## config.mk

```make
export PLATFORM = ihp-sg13g2
export DESIGN_NAME = mem_arbiter
export DESIGN_NICKNAME = d
export VERILOG_FILES = /design/src/rtl/mem_arbiter.sv
export SDC_FILE = /design/constraint.sdc
export NUM_CORES = 1
export LEC_CHECK = 0
export BUFFER_PORTS_ARGS = -buffer_cell sg13g2_buf_2
export CORE_ASPECT_RATIO = 0.7
export CORE_UTILIZATION = 46
export CTS_CLUSTER_DIAMETER = 200
export DETAILED_ROUTE_END_ITERATION = 6
export GPL_ROUTABILITY_DRIVEN = 0
export MAX_ROUTING_LAYER = Metal4
export PLACE_DENSITY_LB_ADDON = 0.05
export SYNTH_ARGS = -nofsm -noshare
export SYNTH_HDL_FRONTEND = slang
export SYNTH_SLANG_ARGS = --single-unit
```

## constraint.sdc

```tcl
create_clock -name clk -period 1.2 [get_ports clk]
set_clock_uncertainty 0.1 [all_clocks]
set_input_delay 0.06 -clock clk [delete_from_list [all_inputs] [get_ports clk]]
set_output_delay 0.06 -clock clk [all_outputs]
set_load 0.02 [all_outputs]
```

## src/rtl/mem_arbiter.sv

```systemverilog
// mem_arbiter: shares one byte-addressed memory port between the instruction
// fetch unit (IF) and the load/store unit (LS).
//
// One transaction is outstanding at a time. LS has priority over IF, but IF
// wins once LS has taken STARVE_LIMIT consecutive grants while IF was waiting.
// Misaligned requests skip the memory and get an error response one cycle
// after acceptance.
//
// Ports:
//   clk, rst          clock, synchronous active-high reset
//   if_req_*          fetch request (valid/ready, byte address)
//   if_rsp_*          fetch response pulse, word data, misalignment error
//   ls_req_*          load/store request (valid/ready, address, we, size, wdata)
//   ls_rsp_*          load/store response pulse, raw word (0 for stores), error
//   mem_*             memory strobe, write enable, word address, byte enables,
//                     lane-replicated write data, read data
//
// Optional build macro ARB_PERF_CNT_EN adds perf_if_grants, perf_ls_grants and
// perf_conflicts (32-bit wrapping counters).
module mem_arbiter #(
   parameter int XLEN         = 32,
   parameter int MEM_LATENCY  = 1,
   parameter int STARVE_LIMIT = 4
) (
   input  logic            clk,
   input  logic            rst,
   input  logic            if_req_valid,
   output logic            if_req_ready,
   input  logic [XLEN-1:0] if_req_addr,
   output logic            if_rsp_valid,
   output logic [XLEN-1:0] if_rsp_data,
   output logic            if_rsp_err,
   input  logic            ls_req_valid,
   output logic            ls_req_ready,
   input  logic [XLEN-1:0] ls_req_addr,
   input  logic            ls_req_we,
   input  logic [1:0]      ls_req_size,
   input  logic [XLEN-1:0] ls_req_wdata,
   output logic            ls_rsp_valid,
   output logic [XLEN-1:0] ls_rsp_data,
   output logic            ls_rsp_err,
   output logic            mem_en,
   output logic            mem_we,
   output logic [XLEN-1:0] mem_addr,
   output logic [3:0]      mem_be,
   output logic [XLEN-1:0] mem_wdata,
   input  logic [XLEN-1:0] mem_rdata
`ifdef ARB_PERF_CNT_EN
   ,
   output logic [31:0]     perf_if_grants,
   output logic [31:0]     perf_ls_grants,
   output logic [31:0]     perf_conflicts
`endif
);

   localparam logic [3:0] LAT_INIT = 4'(MEM_LATENCY - 1);
   localparam logic [3:0] SLIM     = 4'(STARVE_LIMIT);

   typedef enum logic [1:0] {IDLE, ACCESS, WAIT, RESP} state_t;

   state_t state, state_nxt;

   logic            if_win, ls_win, accept;
   logic [XLEN-1:0] req_addr;
   logic            req_we;
   logic [3:0]      req_be;
   logic [XLEN-1:0] req_wdata;
   logic            req_mis;

   logic            own_ls;
   logic [XLEN-1:0] addr_q;
   logic            we_q;
   logic [3:0]      be_q;
   logic [XLEN-1:0] wdata_q;
   logic            err_q;
   logic [XLEN-1:0] rdata_q;
   logic [3:0]      lat_cnt;
   logic [3:0]      starve_cnt;

   // Arbitration is only live in IDLE and outside reset, so at most one
   // requester can see ready and no grant is ever given in another state.
   always_comb begin
      if_win = 1'b0;
      ls_win = 1'b0;
      if (state == IDLE && !rst) begin
         if (if_req_valid && (!ls_req_valid || starve_cnt == SLIM))
            if_win = 1'b1;
         else if (ls_req_valid)
            ls_win = 1'b1;
      end
   end

   assign accept = if_win | ls_win;

   // Decode of the winning request: aligned address, byte enables, lane
   // replicated store data and misalignment.
   always_comb begin
      req_addr  = {ls_req_addr[XLEN-1:2], 2'b00};
      req_we    = ls_req_we;
      req_be    = 4'hF;
      req_wdata = '0;
      req_mis   = 1'b0;
      if (if_win) begin
         req_addr = {if_req_addr[XLEN-1:2], 2'b00};
         req_we   = 1'b0;
         req_mis  = |if_req_addr[1:0];
      end else begin
         case (ls_req_size)
            2'd0: begin
               if (ls_req_we) begin
                  req_be    = 4'b0001 << ls_req_addr[1:0];
                  req_wdata = {(XLEN/8){ls_req_wdata[7:0]}};
               end
            end
            2'd1: begin
               req_mis = ls_req_addr[0];
               if (ls_req_we) begin
                  req_be    = 4'b0011 << {ls_req_addr[1], 1'b0};
                  req_wdata = {(XLEN/16){ls_req_wdata[15:0]}};
               end
            end
            2'd2: begin
               req_mis = |ls_req_addr[1:0];
               if (ls_req_we)
                  req_wdata = ls_req_wdata;
            end
            default: req_mis = 1'b1;
         endcase
      end
   end

   // State register
   always_ff @(posedge clk) begin
      if (rst)
         state <= IDLE;
      else
         state <= state_nxt;
   end

   // Next-state logic
   always_comb begin
      state_nxt = state;
      case (state)
         IDLE:    if (accept) state_nxt = req_mis ? RESP : ACCESS;
         ACCESS:  state_nxt = WAIT;
         WAIT:    if (lat_cnt == '0) state_nxt = RESP;
         RESP:    state_nxt = IDLE;
         default: state_nxt = IDLE;
      endcase
   end

   // Outputs: everything is driven from registered state so the memory side
   // and the response side are zero outside ACCESS/RESP.
   always_comb begin
      if_req_ready = 1'b0;
      ls_req_ready = 1'b0;
      if_rsp_valid = 1'b0;
      if_rsp_data  = '0;
      if_rsp_err   = 1'b0;
      ls_rsp_valid = 1'b0;
      ls_rsp_data  = '0;
      ls_rsp_err   = 1'b0;
      mem_en       = 1'b0;
      mem_we       = 1'b0;
      mem_addr     = '0;
      mem_be       = '0;
      mem_wdata    = '0;
      case (state)
         IDLE: begin
            if_req_ready = if_win;
            ls_req_ready = ls_win;
         end
         ACCESS: begin
            mem_en    = 1'b1;
            mem_we    = we_q;
            mem_addr  = addr_q;
            mem_be    = be_q;
            mem_wdata = wdata_q;
         end
         RESP: begin
            if (own_ls) begin
               ls_rsp_valid = 1'b1;
               ls_rsp_data  = rdata_q;
               ls_rsp_err   = err_q;
            end else begin
               if_rsp_valid = 1'b1;
               if_rsp_data  = rdata_q;
               if_rsp_err   = err_q;
            end
         end
         default: ;
      endcase
   end

   // Transaction datapath. rdata_q is cleared on accept so error responses
   // and store acks return zero data.
   always_ff @(posedge clk) begin
      if (rst) begin
         own_ls  <= 1'b0;
         addr_q  <= '0;
         we_q    <= 1'b0;
         be_q    <= '0;
         wdata_q <= '0;
         err_q   <= 1'b0;
         rdata_q <= '0;
         lat_cnt <= '0;
      end else begin
         if (accept) begin
            own_ls  <= ls_win;
            addr_q  <= req_addr;
            we_q    <= req_we;
            be_q    <= req_be;
            wdata_q <= req_wdata;
            err_q   <= req_mis;
            rdata_q <= '0;
         end
         if (state == ACCESS)
            lat_cnt <= LAT_INIT;
         else if (state == WAIT && lat_cnt != '0)
            lat_cnt <= lat_cnt - 4'd1;
         if (state == WAIT && lat_cnt == '0 && !we_q)
            rdata_q <= mem_rdata;
      end
   end

   // Starvation guard: counts LS grants taken while IF is waiting.
   always_ff @(posedge clk) begin
      if (rst)
         starve_cnt <= '0;
      else if (if_win)
         starve_cnt <= '0;
      else if (ls_win && if_req_valid) begin
         if (starve_cnt != SLIM)
            starve_cnt <= starve_cnt + 4'd1;
      end else if (state == IDLE && !if_req_valid)
         starve_cnt <= '0;
   end

`ifdef ARB_PERF_CNT_EN
   always_ff @(posedge clk) begin
      if (rst) begin
         perf_if_grants <= '0;
         perf_ls_grants <= '0;
         perf_conflicts <= '0;
      end else begin
         if (if_win)
            perf_if_grants <= perf_if_grants + 32'd1;
         if (ls_win)
            perf_ls_grants <= perf_ls_grants + 32'd1;
         if (state == IDLE && if_req_valid && ls_req_valid)
            perf_conflicts <= perf_conflicts + 32'd1;
      end
   end
`endif

endmodule

```

# [Yosys cells after proc, flatten, opt, wreduce, memory -nomap -nowiden]
# Cells that the tools add are included.
# Widths: inputs -> output; s select.
[classes] n_addsub=2 n_eq_ne=10 shift=2 muxes=46 n_bitwise=1 reduce_logical=24
[op_table] cell="$mux 32" count=13
[op_table] cell="$pmux 32 s3" count=1
[op_table] cell="$mux 4" count=7
[op_table] cell="$mux 1" count=19
[op_table] cell="$pmux 2 s4" count=1
[op_table] cell="$pmux 4 s2" count=1
[op_table] cell="$reduce_or 2->1" count=4
[op_table] cell="$logic_and 1x1->1" count=7
[op_table] cell="$eq 2x2->1 const B" count=3
[op_table] cell="$mux 2" count=3
[op_table] cell="$add 4x1->4 const B" count=1
[op_table] cell="$eq 2x1->1 const B" count=2
[op_table] cell="$eq 4x3->1 const B" count=1
[op_table] cell="$logic_not 1->1" count=4
[op_table] cell="$logic_not 2->1" count=2
[op_table] cell="$logic_not 4->1" count=1
[op_table] cell="$ne 2x2->1 const B" count=2
[op_table] cell="$ne 4x3->1 const B" count=1
[op_table] cell="$reduce_and 2->1" count=2
[op_table] cell="$reduce_bool 2->1" count=2
[op_table] cell="$reduce_bool 4->1" count=1
[op_table] cell="$shl 1x2->4 const A" count=1
[op_table] cell="$shl 2x2->4 const A" count=1
[op_table] cell="$sub 4x1->4 const B" count=1
[op_table] cell="4 further kinds" count=4
[totals] ff_bits=113 input_bits=135 word_cells=95

# [Longest topological paths before layout]
# Gate-level depths: netlist of run 1.
[logic_depth] word_depth=9 ltp_mapped=8

# [Worst setup path before layout of run 1]
# Ideal clock, no wire load.
[synth_timing] kind="register to register" start="reg state[0]" end="reg rdata_q[10]" arrival_ns=1.055 required_time_ns=0.972 setup_slack_ns=-0.083 stages_incl_launch_ff=8 cell_sequence="dfrbpq_1 buf_16 nor3_2 nand2_2 nor4_2 buf_8 nand2_2 o21ai_1"
[synth_between] elab_chain_len=5
[synth_rtl] item="from (decl)" line="61" text="state_t state, state_nxt;"
[synth_rtl] item="from (signal assigned)" line="137" text="state <= state_nxt;"
[synth_rtl] item="$logic_not 2->1" line="85" text="if (state == IDLE && !rst) begin"
[synth_rtl] item="$logic_and 1x1->1" line="85"
[synth_rtl] item="$mux 1" line="85"
[synth_rtl] item="$or 1x1->1" line="93" text="assign accept = if_win | ls_win;"
[synth_rtl] item="$reduce_bool 2->1 (no line)"
[synth_rtl] item="to (signal assigned)" line="222" text="rdata_q <= mem_rdata;"
[synth_rtl] item="to (decl)" line="76" text="logic [XLEN-1:0] rdata_q;"
# Several ways; a longest one is shown, not always the timed one.
# A chain may end at the register's enable or synchronous reset.

# [Worst setup path in the final report of run 1]
[layout_timing] start="reg state[0]" end="reg addr_q[13]"
[layout_between] elab_chain_len=4
[layout_rtl] item="$logic_not 2->1 (*)" line="85"
[layout_rtl] item="$logic_and 1x1->1 (*)" line="85"
[layout_rtl] item="$mux 1" line="85"
[layout_rtl] item="$mux 32 / $or 1x1->1 (equally long branches)" line="103, 93"
[layout_rtl] item="to (signal assigned)" line="210" text="addr_q <= req_addr;"
[layout_rtl] item="to (decl)" line="71" text="logic [XLEN-1:0] addr_q;"
# Every way passes the cells marked *; elsewhere a longest branch is shown, timed or not.

==> reports/qor.txt, run 1 <==
Clock transition at path regs: 0.03 ns
Pleak: 462 nW
Worst Slack Setup Final: -0.268 ns
Via density: 5.80
CP arrival: 1.51 ns
Aggregate global routing overflow: 0
Antenna cells: 0
Post-Synthesis Cells: 766
Vias: 8136
Power Internal: 8.81 mW
Wire length on Metal2: 23700 um
Initial antenna violation count: 0
Die ar.: 37300 um^2
Fraction of layout instances using a drive strength above 1: 38.9%
Worst-margin pin slew: 0.371 ns
Core area: 24100 um^2
Area delta synth->final: 88.7%
Commonest non-fill, non-tap cells in the layout: buf_2 (232), dlygate4sd3_1 (126), buf_8 (112)
Die span in y: 167 um
VDD IR max: 0.0104 V
Worst hold start: rst
Pwr Total: 11.2 mW
Post-route setup TNS: -31.00 ns
1st-pass router iterations: 5
CP Data Required Time: 1.25 ns
Later-pin clock latency in the skew report: 0.30 ns
Post-route cell area: 21500 um^2
DRT Wirelength: 44700 um
Initial Utilization: 47.3%
Worst setup EP type: register
Worst hold path type: input port to register
Failing checks: fanout limit, setup timing
CTS sink count: 111
RR Startpoint: state[0]
Combinational power share: 21.8%
Hold path cells: 3
Sw Ratio: 21.0%
# rows: 34
CTS tree: built
I/O pin count: 275
CTS root buf: buf_8
Routed WL per cell: 31.9 um
CP max FO: 6
DRC viols: 0
Synth Warn #: 1
Sequential share of power: 48.8%
Vias in the first global route: 7644
Placed cell areas: 15400 um^2
Post-Synthesis Cell Area: 11400 um^2
FMAX: 0.681 GHz
Most common cell after layout, fill and taps aside: buf_2
GRT Overall Usage: 17.6%
Final net count: 1524
Max Cap Viol: 0
Setup crit start kind: register
Setup Crit Path Kind: register to register
Fill cells: 608
Unrepaired setup endpoints after global routing: yes
Depth of the CTS H-tree: 4
First-pass GRT wire length: 55100 um
Largest net degree at the start of global routing: 17
Most frequent CP cell: buf_16
Worst Reg-to-Reg Cells: 11
Synthesized area per cell: 14.9 um^2
Dpl hpwl: 24700 um
# Taps: 0
Final setup vio count: 240
Outcome: complete, but fails checks
Period utilisation layout: 122%
Synthesized flop and latch total: 111
Routed length on Metal4: 3010 um
Switching power: 2.34 mW
DRT antenna net count: 0
Bufs on Longest Clock Path: 2
Slew HR: 85.2%
Final Hold Viols: 0
Die width: 223 um
Metal3 WL post-DR: 18000 um
Pwr per Cell Area: 518 nW/um^2
Sequential area share after synthesis: 47.6%
CP Launch Point: state[0]
Min cycle time layout: 1.47 ns
DP Worst Slack: -0.219 ns
Distinct cells, synth: 31
Worst stage delay on the critical path: 0.19 ns
Initial DRC count: 647
Worst hold margin: 0.0101 ns
Num CTS Buffers: 17
Max Slew Vio Count: 0
Clock network fraction of total power: 29.4%
Max-fanout violation count: 1
Crit path cell chain: buf_4, nor3_2, buf_1, nand3_1, buf_2, inv_4, buf_8, buf_16, buf_16, nor2_1, nor3_1
Slowest cell on crit path: dfrbpq_2
Buffers on Ports: 272
## state kept, by name, summed over array words and instances (netlist names)
| signal | count |
|---|---|
| state | 2 |
| we_q | 1 |
| wdata_q | 32 |
| starve_cnt | 4 |
| addr_q | 30 |
| be_q | 4 |
| lat_cnt | 4 |
| own_ls | 1 |
| err_q | 1 |
| rdata_q | 32 |
## worst max-delay path, delay by kind of cell (launching register included)
family	cells	cell delay (ns)
flip-flops	1	0.19
buffers and inverters	7	0.57
AND/OR/NAND/NOR	4	0.44
## area by class of cell
| class | count | area (um^2) | share of cell area (%) |
|---|---|---|---|
| Clock buffer | 31 | 851 | 3.95 |
| Clock inverter | 1 | 5.44 | 0.0253 |
| Inverter | 48 | 267 | 1.24 |
| Multi-Input combinational cell | 538 | 5670 | 26.3 |
| Sequential cell | 111 | 5440 | 25.3 |
| Tie cell | 113 | 820 | 3.81 |
| Timing Repair Buffer | 560 | 8500 | 39.4 |
## final timing paths
path	end	slack, ns
hold / removal	we_q	0.01
setup / recovery	addr_q[13]	-0.27
setup reg to reg	addr_q[13]	-0.27
hold reg to reg	wdata_q[7]	0.19
## cell usage after synthesis (all sizes together)
cell type | instances | area [um^2]
a21oi | 49 | 455
a22oi | 30 | 325
and2 | 103 | 934
and3 | 3 | 38.1
buf | 67 | 655
dfrbpq | 111 | 5440
inv | 48 | 261
mux2 | 28 | 508
nand2 | 55 | 443
nand2b | 5 | 45.4
nand3 | 8 | 72.6
nand3b | 5 | 63.5
nand4 | 4 | 43.5
nor2 | 94 | 686
nor2b | 12 | 109
nor3 | 66 | 613
nor4 | 2 | 32.7
o21ai | 68 | 617
or2 | 4 | 36.3
or3 | 2 | 25.4
tiehi | 1 | 7.26
tielo | 1 | 7.26
## timing repair
action | in CTS | in global routing
pin swaps | 20 | 78
hold endpoints to repair | 98 | 0
gates cloned | 0 | 0
gates resized for setup | 130 | 215
hold buffers | 126 | 0
setup buffers | 25 | 24
endpoints found under the setup margin | 177 | 242
## routing by layer
layer	track usage, %	share of wire [%]
Metal4	0.118	6.7
Metal5	-	0
Metal3	19.2	40
Metal2	33.0	53
## through the flow
stage | instances | utilization, %
2_1_floorplan | 877 | -
3_5_place_dp | 1198 | 63.8
4_1_cts | 1380 | 81.2
3_3_place_gp | 1197 | 63.7
6_report | 1402 | 89.3
5_1_grt | 1402 | 89.3
## cell families (layout without fill, tap and decap cells)
logic type,after synthesis,after routing,synth area share [%]
and+or+nand+nor,363,363,27.5
AOI/OAI and AO/OA,147,147,12.2
buffers and inverters,115,640,8.03
DFF,111,111,47.6
muxes,28,28,4.45
other,2,113,0.127
## power groups by stage
stage	sequential, mW	clock [mW]	combinational, mW
floorplan	5.43	0	0.769
global placement	5.46	0	1.32
detailed placement	5.47	0	1.33
CTS	5.42	3.26	1.85
global route	5.45	3.43	2.56
finish	5.44	3.28	2.43
(Power assumes the default switching activity.)
==> run 2, diff against run 1 <==
--- a/config.mk
+++ b/config.mk
@@ -15,2 +15,3 @@
 export PLACE_DENSITY_LB_ADDON = 0.05
+export SKIP_CTS_REPAIR_TIMING = 1
 export SYNTH_ARGS = -nofsm -noshare
==> constraint.sdc (replaced) <==
create_clock -name clk -period 1.2 [get_ports clk]
set_clock_uncertainty 0.1 [all_clocks]
set_input_delay 0.12 -clock clk [delete_from_list [all_inputs] [get_ports clk]]
set_output_delay 0.12 -clock clk [all_outputs]
set_load 0.02 [all_outputs]
==> run 2 against run 1 <==
The flow still finishes with violations (fanout limit, setup timing). Sequential share of layout area up 2.8 points. Final area down 9.9%. Highest routed layer unchanged. First-iteration DRC count is 38% lower. Combinational power shrank 24%. Sequential power barely moved. Critical endpoint is now ls_req_ready. Critical path type is now register to primary output.
==> reports/qor.txt, run 2 (synthesized netlist as in run 1, its figures left out) <==
Core area: 24100 um^2 (unchanged)
Switching power: 2.05 mW (-12%)
Bufs on Longest Clock Path: 2 (unchanged)
Antenna cells: 0 (unchanged)
Worst hold path type: input port to register
Commonest non-fill, non-tap cells in the layout: buf_2 (273), tiehi (111), dfrbpq_1 (109)
Pwr Total: 10.5 mW (-6.0%)
Depth of the CTS H-tree: 4 (unchanged)
Fraction of layout instances using a drive strength above 1: 33.0% (-5.9 points)
Largest net degree at the start of global routing: 17 (unchanged)
Buffers on Ports: 272 (unchanged)
Clock network fraction of total power: 30.8% (+1.4 points)
Period utilisation layout: 116% (-6.4 points)
Sequential share of power: 51.7% (+2.9 points)
I/O pin count: 275 (unchanged)
Initial DRC count: 402 (-38%)
Worst hold margin: 0.0100 ns (-0.000110 ns)
Crit path buffers/inverters: 4 (-3)
Max-fanout violation count: 1 (unchanged)
Pleak: 495 nW (+7.1%)
Final Hold Viols: 0 (unchanged)
CP Data Required Time: 0.98 ns (-0.27 ns)
Most frequent CP cell: buf_2
Initial Utilization: 47.3% (unchanged)
Unrepaired setup endpoints after global routing: yes
CP arrival: 1.17 ns (-0.34 ns)
DRC viols: 0 (unchanged)
Clock transition at path regs: 0.03 ns (about the same)
Outcome: complete, but fails checks
Worst-margin pin slew: 0.289 ns (-0.0823 ns)
Later-pin clock latency in the skew report: 0.30 ns (about the same)
Worst setup EP type: primary output
Max Slew Vio Count: 0 (unchanged)
Final setup vio count: 242 (+0.83%)
Final net count: 1486 (-2.5%)
Num CTS Buffers: 17 (unchanged)
CP max FO: 3 (-3)
Placed cell areas: 15300 um^2 (-0.55%)
FMAX: 0.719 GHz (+5.6%)
Slew HR: 88.5% (+3.3 points)
DRT antenna net count: 0 (unchanged)
CTS tree: built
Die width: 223 um (unchanged)
CTS sink count: 111 (unchanged)
Dpl hpwl: 24400 um (-0.97%)
Vias in the first global route: 6729 (-12%)
VDD IR max: 0.0125 V (+21%)
Aggregate global routing overflow: 0 (unchanged)
Combinational power share: 17.5% (-4.3 points)
Power Internal: 8.43 mW (-4.3%)
Setup Crit Path Kind: register to primary output
Die ar.: 37300 um^2 (unchanged)
Sw Ratio: 19.6% (-1.4 points)
Pwr per Cell Area: 540 nW/um^2 (+4.3%)
CTS root buf: buf_8
Area delta synth->final: 70.1%
Max Cap Viol: 0 (unchanged)
Worst Slack Setup Final: -0.191 ns (+0.0773 ns)
GRT Overall Usage: 14.3% (-3.3 points)
Post-route cell area: 19400 um^2 (-9.9%)
Wire length on Metal2: 19300 um (-19%)
Min cycle time layout: 1.39 ns (-0.0773 ns)
Vias: 7177 (-12%)
Die span in y: 167 um (unchanged)
Routed length on Metal4: 1260 um (-58%)
Via density: 5.26 (-9.3%)
Largest regs: rdata_q: 32 flops, wdata_q: 32 flops, addr_q: 30 flops
Top delay family on crit path: buffers and inverters
Crit path cell chain: buf_2, nor3_2, buf_2, nand2_2, a21oi_2, buf_8, buf_16
1st-pass router iterations: 4 (-1)
Routed WL per cell: 26.1 um (-18%)
# rows: 34 (unchanged)
First-pass GRT wire length: 44500 um (-19%)
Most common cell after layout, fill and taps aside: buf_2
Initial antenna violation count: 0 (unchanged)
Setup crit start kind: register
Worst reg-to-reg setup slack: -0.17 ns (+0.10 ns)
Fin util: 80.5% (-8.8 points)
# Taps: 0 (unchanged)
Worst stage delay on the critical path: 0.19 ns (about the same)
Failing checks: fanout limit, setup timing
DRT Wirelength: 35600 um (-20%)
Slowest cell on crit path: dfrbpq_2
Metal3 WL post-DR: 15100 um (-16%)
## run 2: worst paths after layout
kind / end / cells past startpoint / start
hold reg to reg: wdata_q[5] / 2 / wdata_q[5]
setup / recovery: ls_req_ready / 7 / state[0]
setup reg to reg: addr_q[17] / 8 / state[0]
hold / removal: wdata_q[30] / 5 / ls_req_wdata[14]
## run 2: metal layers
layer | up-vias | part of all wire (%) | track usage [%]
Metal5 | - | 0 | -
Metal4 | 0 | 3.5 | 0.142
Metal3 | 204 | 42 | 18.5
Metal2 | 3273 | 54 | 22.9
Metal1 | 3700 | - | -
## run 2: cell type report
type	instances	area, um^2
Multi-Input combinational cell	538	5350
Inverter	48	263
Clock inverter	1	5.44
Tie cell	113	820
Clock buffer	31	851
Timing Repair Buffer	522	6690
Sequential cell	111	5440
Fill cell	944	4700
## run 2: power groups by stage
stage	registers [mW]	clock network, mW	logic, mW
2_1_floorplan	5.43	0	0.769
3_3_place_gp	5.46	0	1.26
5_1_grt	5.44	3.42	1.98
6_report	5.43	3.23	1.84
4_1_cts	5.42	3.27	1.28
3_5_place_dp	5.46	0	1.27
## run 2: worst min-delay path: stages
cell and delay (ns):
buf_2 0.06, nand2_1 0.05, o21ai_1 0.05, a22oi_1 0.06, nor2_1 0.04
## run 2: metrics by stage
stage	setup WS (ns)	instances	TNS, ns
finish	-0.191	1364	-26.51
global route	-0.272	1364	-45.42
CTS	-0.295	1238	-36.61
detailed placement	-0.0883	1206	-1.74
global placement	-0.0616	1206	-2.07
floorplan	0.0000808	877	0
==> run 3, diff against run 2 <==
CTS_BUF_LIST = sg13g2_buf_8 sg13g2_buf_16   (was not set)
==> run 3 against run 2 <==
The flow still finishes with violations (fanout limit, setup timing). Final area is 1.1% higher. Clock power is 3% lower. Via count rose by 2.7%. Hold slack better by 0.0067 ns. Combinational power rose by 4%. Global-route usage is essentially flat. Critical path depth down 1. Worst setup slack got worse by 0.027 ns.
==> reports/qor.txt, run 3 (synthesized netlist as in run 1, its figures left out) <==
Final setup vio count: 241 (-0.41%)
Core area: 24100 um^2 (unchanged)
Aggregate global routing overflow: 0 (unchanged)
Max Slew Vio Count: 0 (unchanged)
DRT antenna net count: 0 (unchanged)
CTS root buf: buf_8
CP Data Required Time: 0.98 ns (about the same)
Worst hold path type: input port to register
Area delta synth->final: 72.0%
Worst reg-to-reg setup slack: -0.19 ns (-0.02 ns)
Final non-filler cell total: 1369 (+0.37%)
First-pass GRT wire length: 44500 um (about the same)
DP Cell Count: 1206 (unchanged)
GRT Overall Usage: 14.2% (-0.018 points)
Worst setup path endpoint: mem_addr[30]
1st-pass router iterations: 7 (+3)
Buffers on Ports: 272 (unchanged)
Post-route setup TNS: -28.70 ns (-2.19 ns)
Final Hold Viols: 0 (unchanged)
Slew HR: 88.4% (about the same)
Max-fanout violation count: 1 (unchanged)
Antenna cells: 0 (unchanged)
Die width: 223 um (unchanged)
Worst Reg-to-Reg Cells: 8 (unchanged)
Most common cell after layout, fill and taps aside: buf_2
Bufs on Longest Clock Path: 2 (unchanged)
Setup Crit Path Kind: register to primary output
Vias: 7369 (+2.7%)
CP max FO: 8 (+5)
# Taps: 0 (unchanged)
Unrepaired setup endpoints after global routing: yes
Setup crit start kind: register
Routed WL per cell: 26.8 um (+2.5%)
Later-pin clock latency in the skew report: 0.30 ns (about the same)
CP arrival: 1.20 ns (+0.03 ns)
Fill cells: 925 (-2.0%)
# rows: 34 (unchanged)
Initial antenna violation count: 0 (unchanged)
Routed length on Metal4: 1490 um (+18%)
FMAX: 0.705 GHz (-1.9%)
Depth of the CTS H-tree: 4 (unchanged)
CP Launch Point: state[0]
Die span in y: 167 um (unchanged)
CTS sink count: 111 (unchanged)
Vias in the first global route: 6723 (-0.089%)
Largest regs: rdata_q: 32 flops, wdata_q: 32 flops, addr_q: 30 flops
Worst Slack Setup Final: -0.217 ns (-0.0269 ns)
Period utilisation layout: 118% (+2.2 points)
Max Cap Viol: 0 (unchanged)
DRT Wirelength: 36700 um (+2.9%)
RR Startpoint: state[0]
Metal3 WL post-DR: 15400 um (+1.7%)
Wire length on Metal2: 19800 um (+2.8%)
Via density: 5.38 (+2.3%)
Fraction of layout instances using a drive strength above 1: 33.8% (+0.83 points)
VDD IR max: 0.0153 V (+22%)
Outcome: complete, but fails checks
Initial Utilization: 47.3% (unchanged)
Largest net degree at the start of global routing: 17 (unchanged)
Worst r2r dst: addr_q[14]
Pleak: 487 nW (-1.6%)
Failing checks: fanout limit, setup timing
Pwr per Cell Area: 533 nW/um^2 (-1.2%)
Min cycle time layout: 1.42 ns (+0.0269 ns)
CTS tree: built
Worst-margin pin slew: 0.290 ns (+0.00176 ns)
DRC viols: 0 (unchanged)
Num CTS Buffers: 17 (unchanged)
I/O pin count: 275 (unchanged)
Final net count: 1491 (+0.34%)
Commonest non-fill, non-tap cells in the layout: buf_2 (273), tiehi (111), dfrbpq_1 (109)
Dpl hpwl: 24400 um (unchanged)
Clock transition at path regs: 0.03 ns (about the same)
Worst setup EP type: primary output
Initial DRC count: 424 (+5.5%)
Die ar.: 37300 um^2 (unchanged)
==> run 3: cell count changes in the layout (fill, tap and decap cells not counted), sizes merged <==
cell	delta
buf	-8
inv	+14
dlygate4sd3	-1
==> run 3: where the power goes <==
group	internal [mW]	total, mW	switching, mW
Sequential	5.33	5.43	0.0971
Combinational	1.03	1.92	0.888
Clock	2.03	3.13	1.10
==> run 3: worst max-delay path: stages (launching register included) <==
cell and delay, ns:
dfrbpq_2 0.20, buf_8 0.08, nor2b_2 0.12, buf_4 0.15, buf_4 0.13, and2_1 0.11
buf_2 0.11
==> run 3: routing by layer <==
layer / GRT usage (%) / share of wire, %
Metal2: 22.8 / 54
Metal3: 18.5 / 42
Metal4: 0.118 / 4.1
Metal5: - / 0
==> run 3: layout make-up <==
class	instances	area (um^2)	share of cell area, %
clock buffers	17	749	3.82
clock inverters	15	81.6	0.416
repair buffers	527	6890	35.1
inverters	48	263	1.34
tie cells	113	820	4.18
multi-input cells	538	5390	27.5
flip-flops and latches	111	5440	27.7
==> run 3: worst min-delay path by stage <==
stage                        endpoint        startpoint  cells after the start
final                      addr_q[27]   ls_req_addr[27]                      4
after global routing      wdata_q[15]  ls_req_wdata[15]                      5
after CTS                 rdata_q[26]     mem_rdata[26]                      3
after detailed placement   rdata_q[8]      mem_rdata[8]                      3
after global placement     rdata_q[7]      mem_rdata[7]                      3
after floorplan           rdata_q[10]     mem_rdata[10]                      2
==> run 3: stage by stage <==
step	setup WS, ns	area, um^2	utilization, %	power, mW	hold slack, ns
floorplan	0.0000808	12200	-	6.20	0.109
global placement	-0.0616	15300	63.4	6.72	0.177
detailed placement	-0.0883	15300	63.4	6.74	0.180
CTS	-0.295	16100	66.9	9.88	-0.145
global route	-0.296	19600	81.4	10.8	0.00829
finish	-0.217	19600	81.4	10.5	0.0167
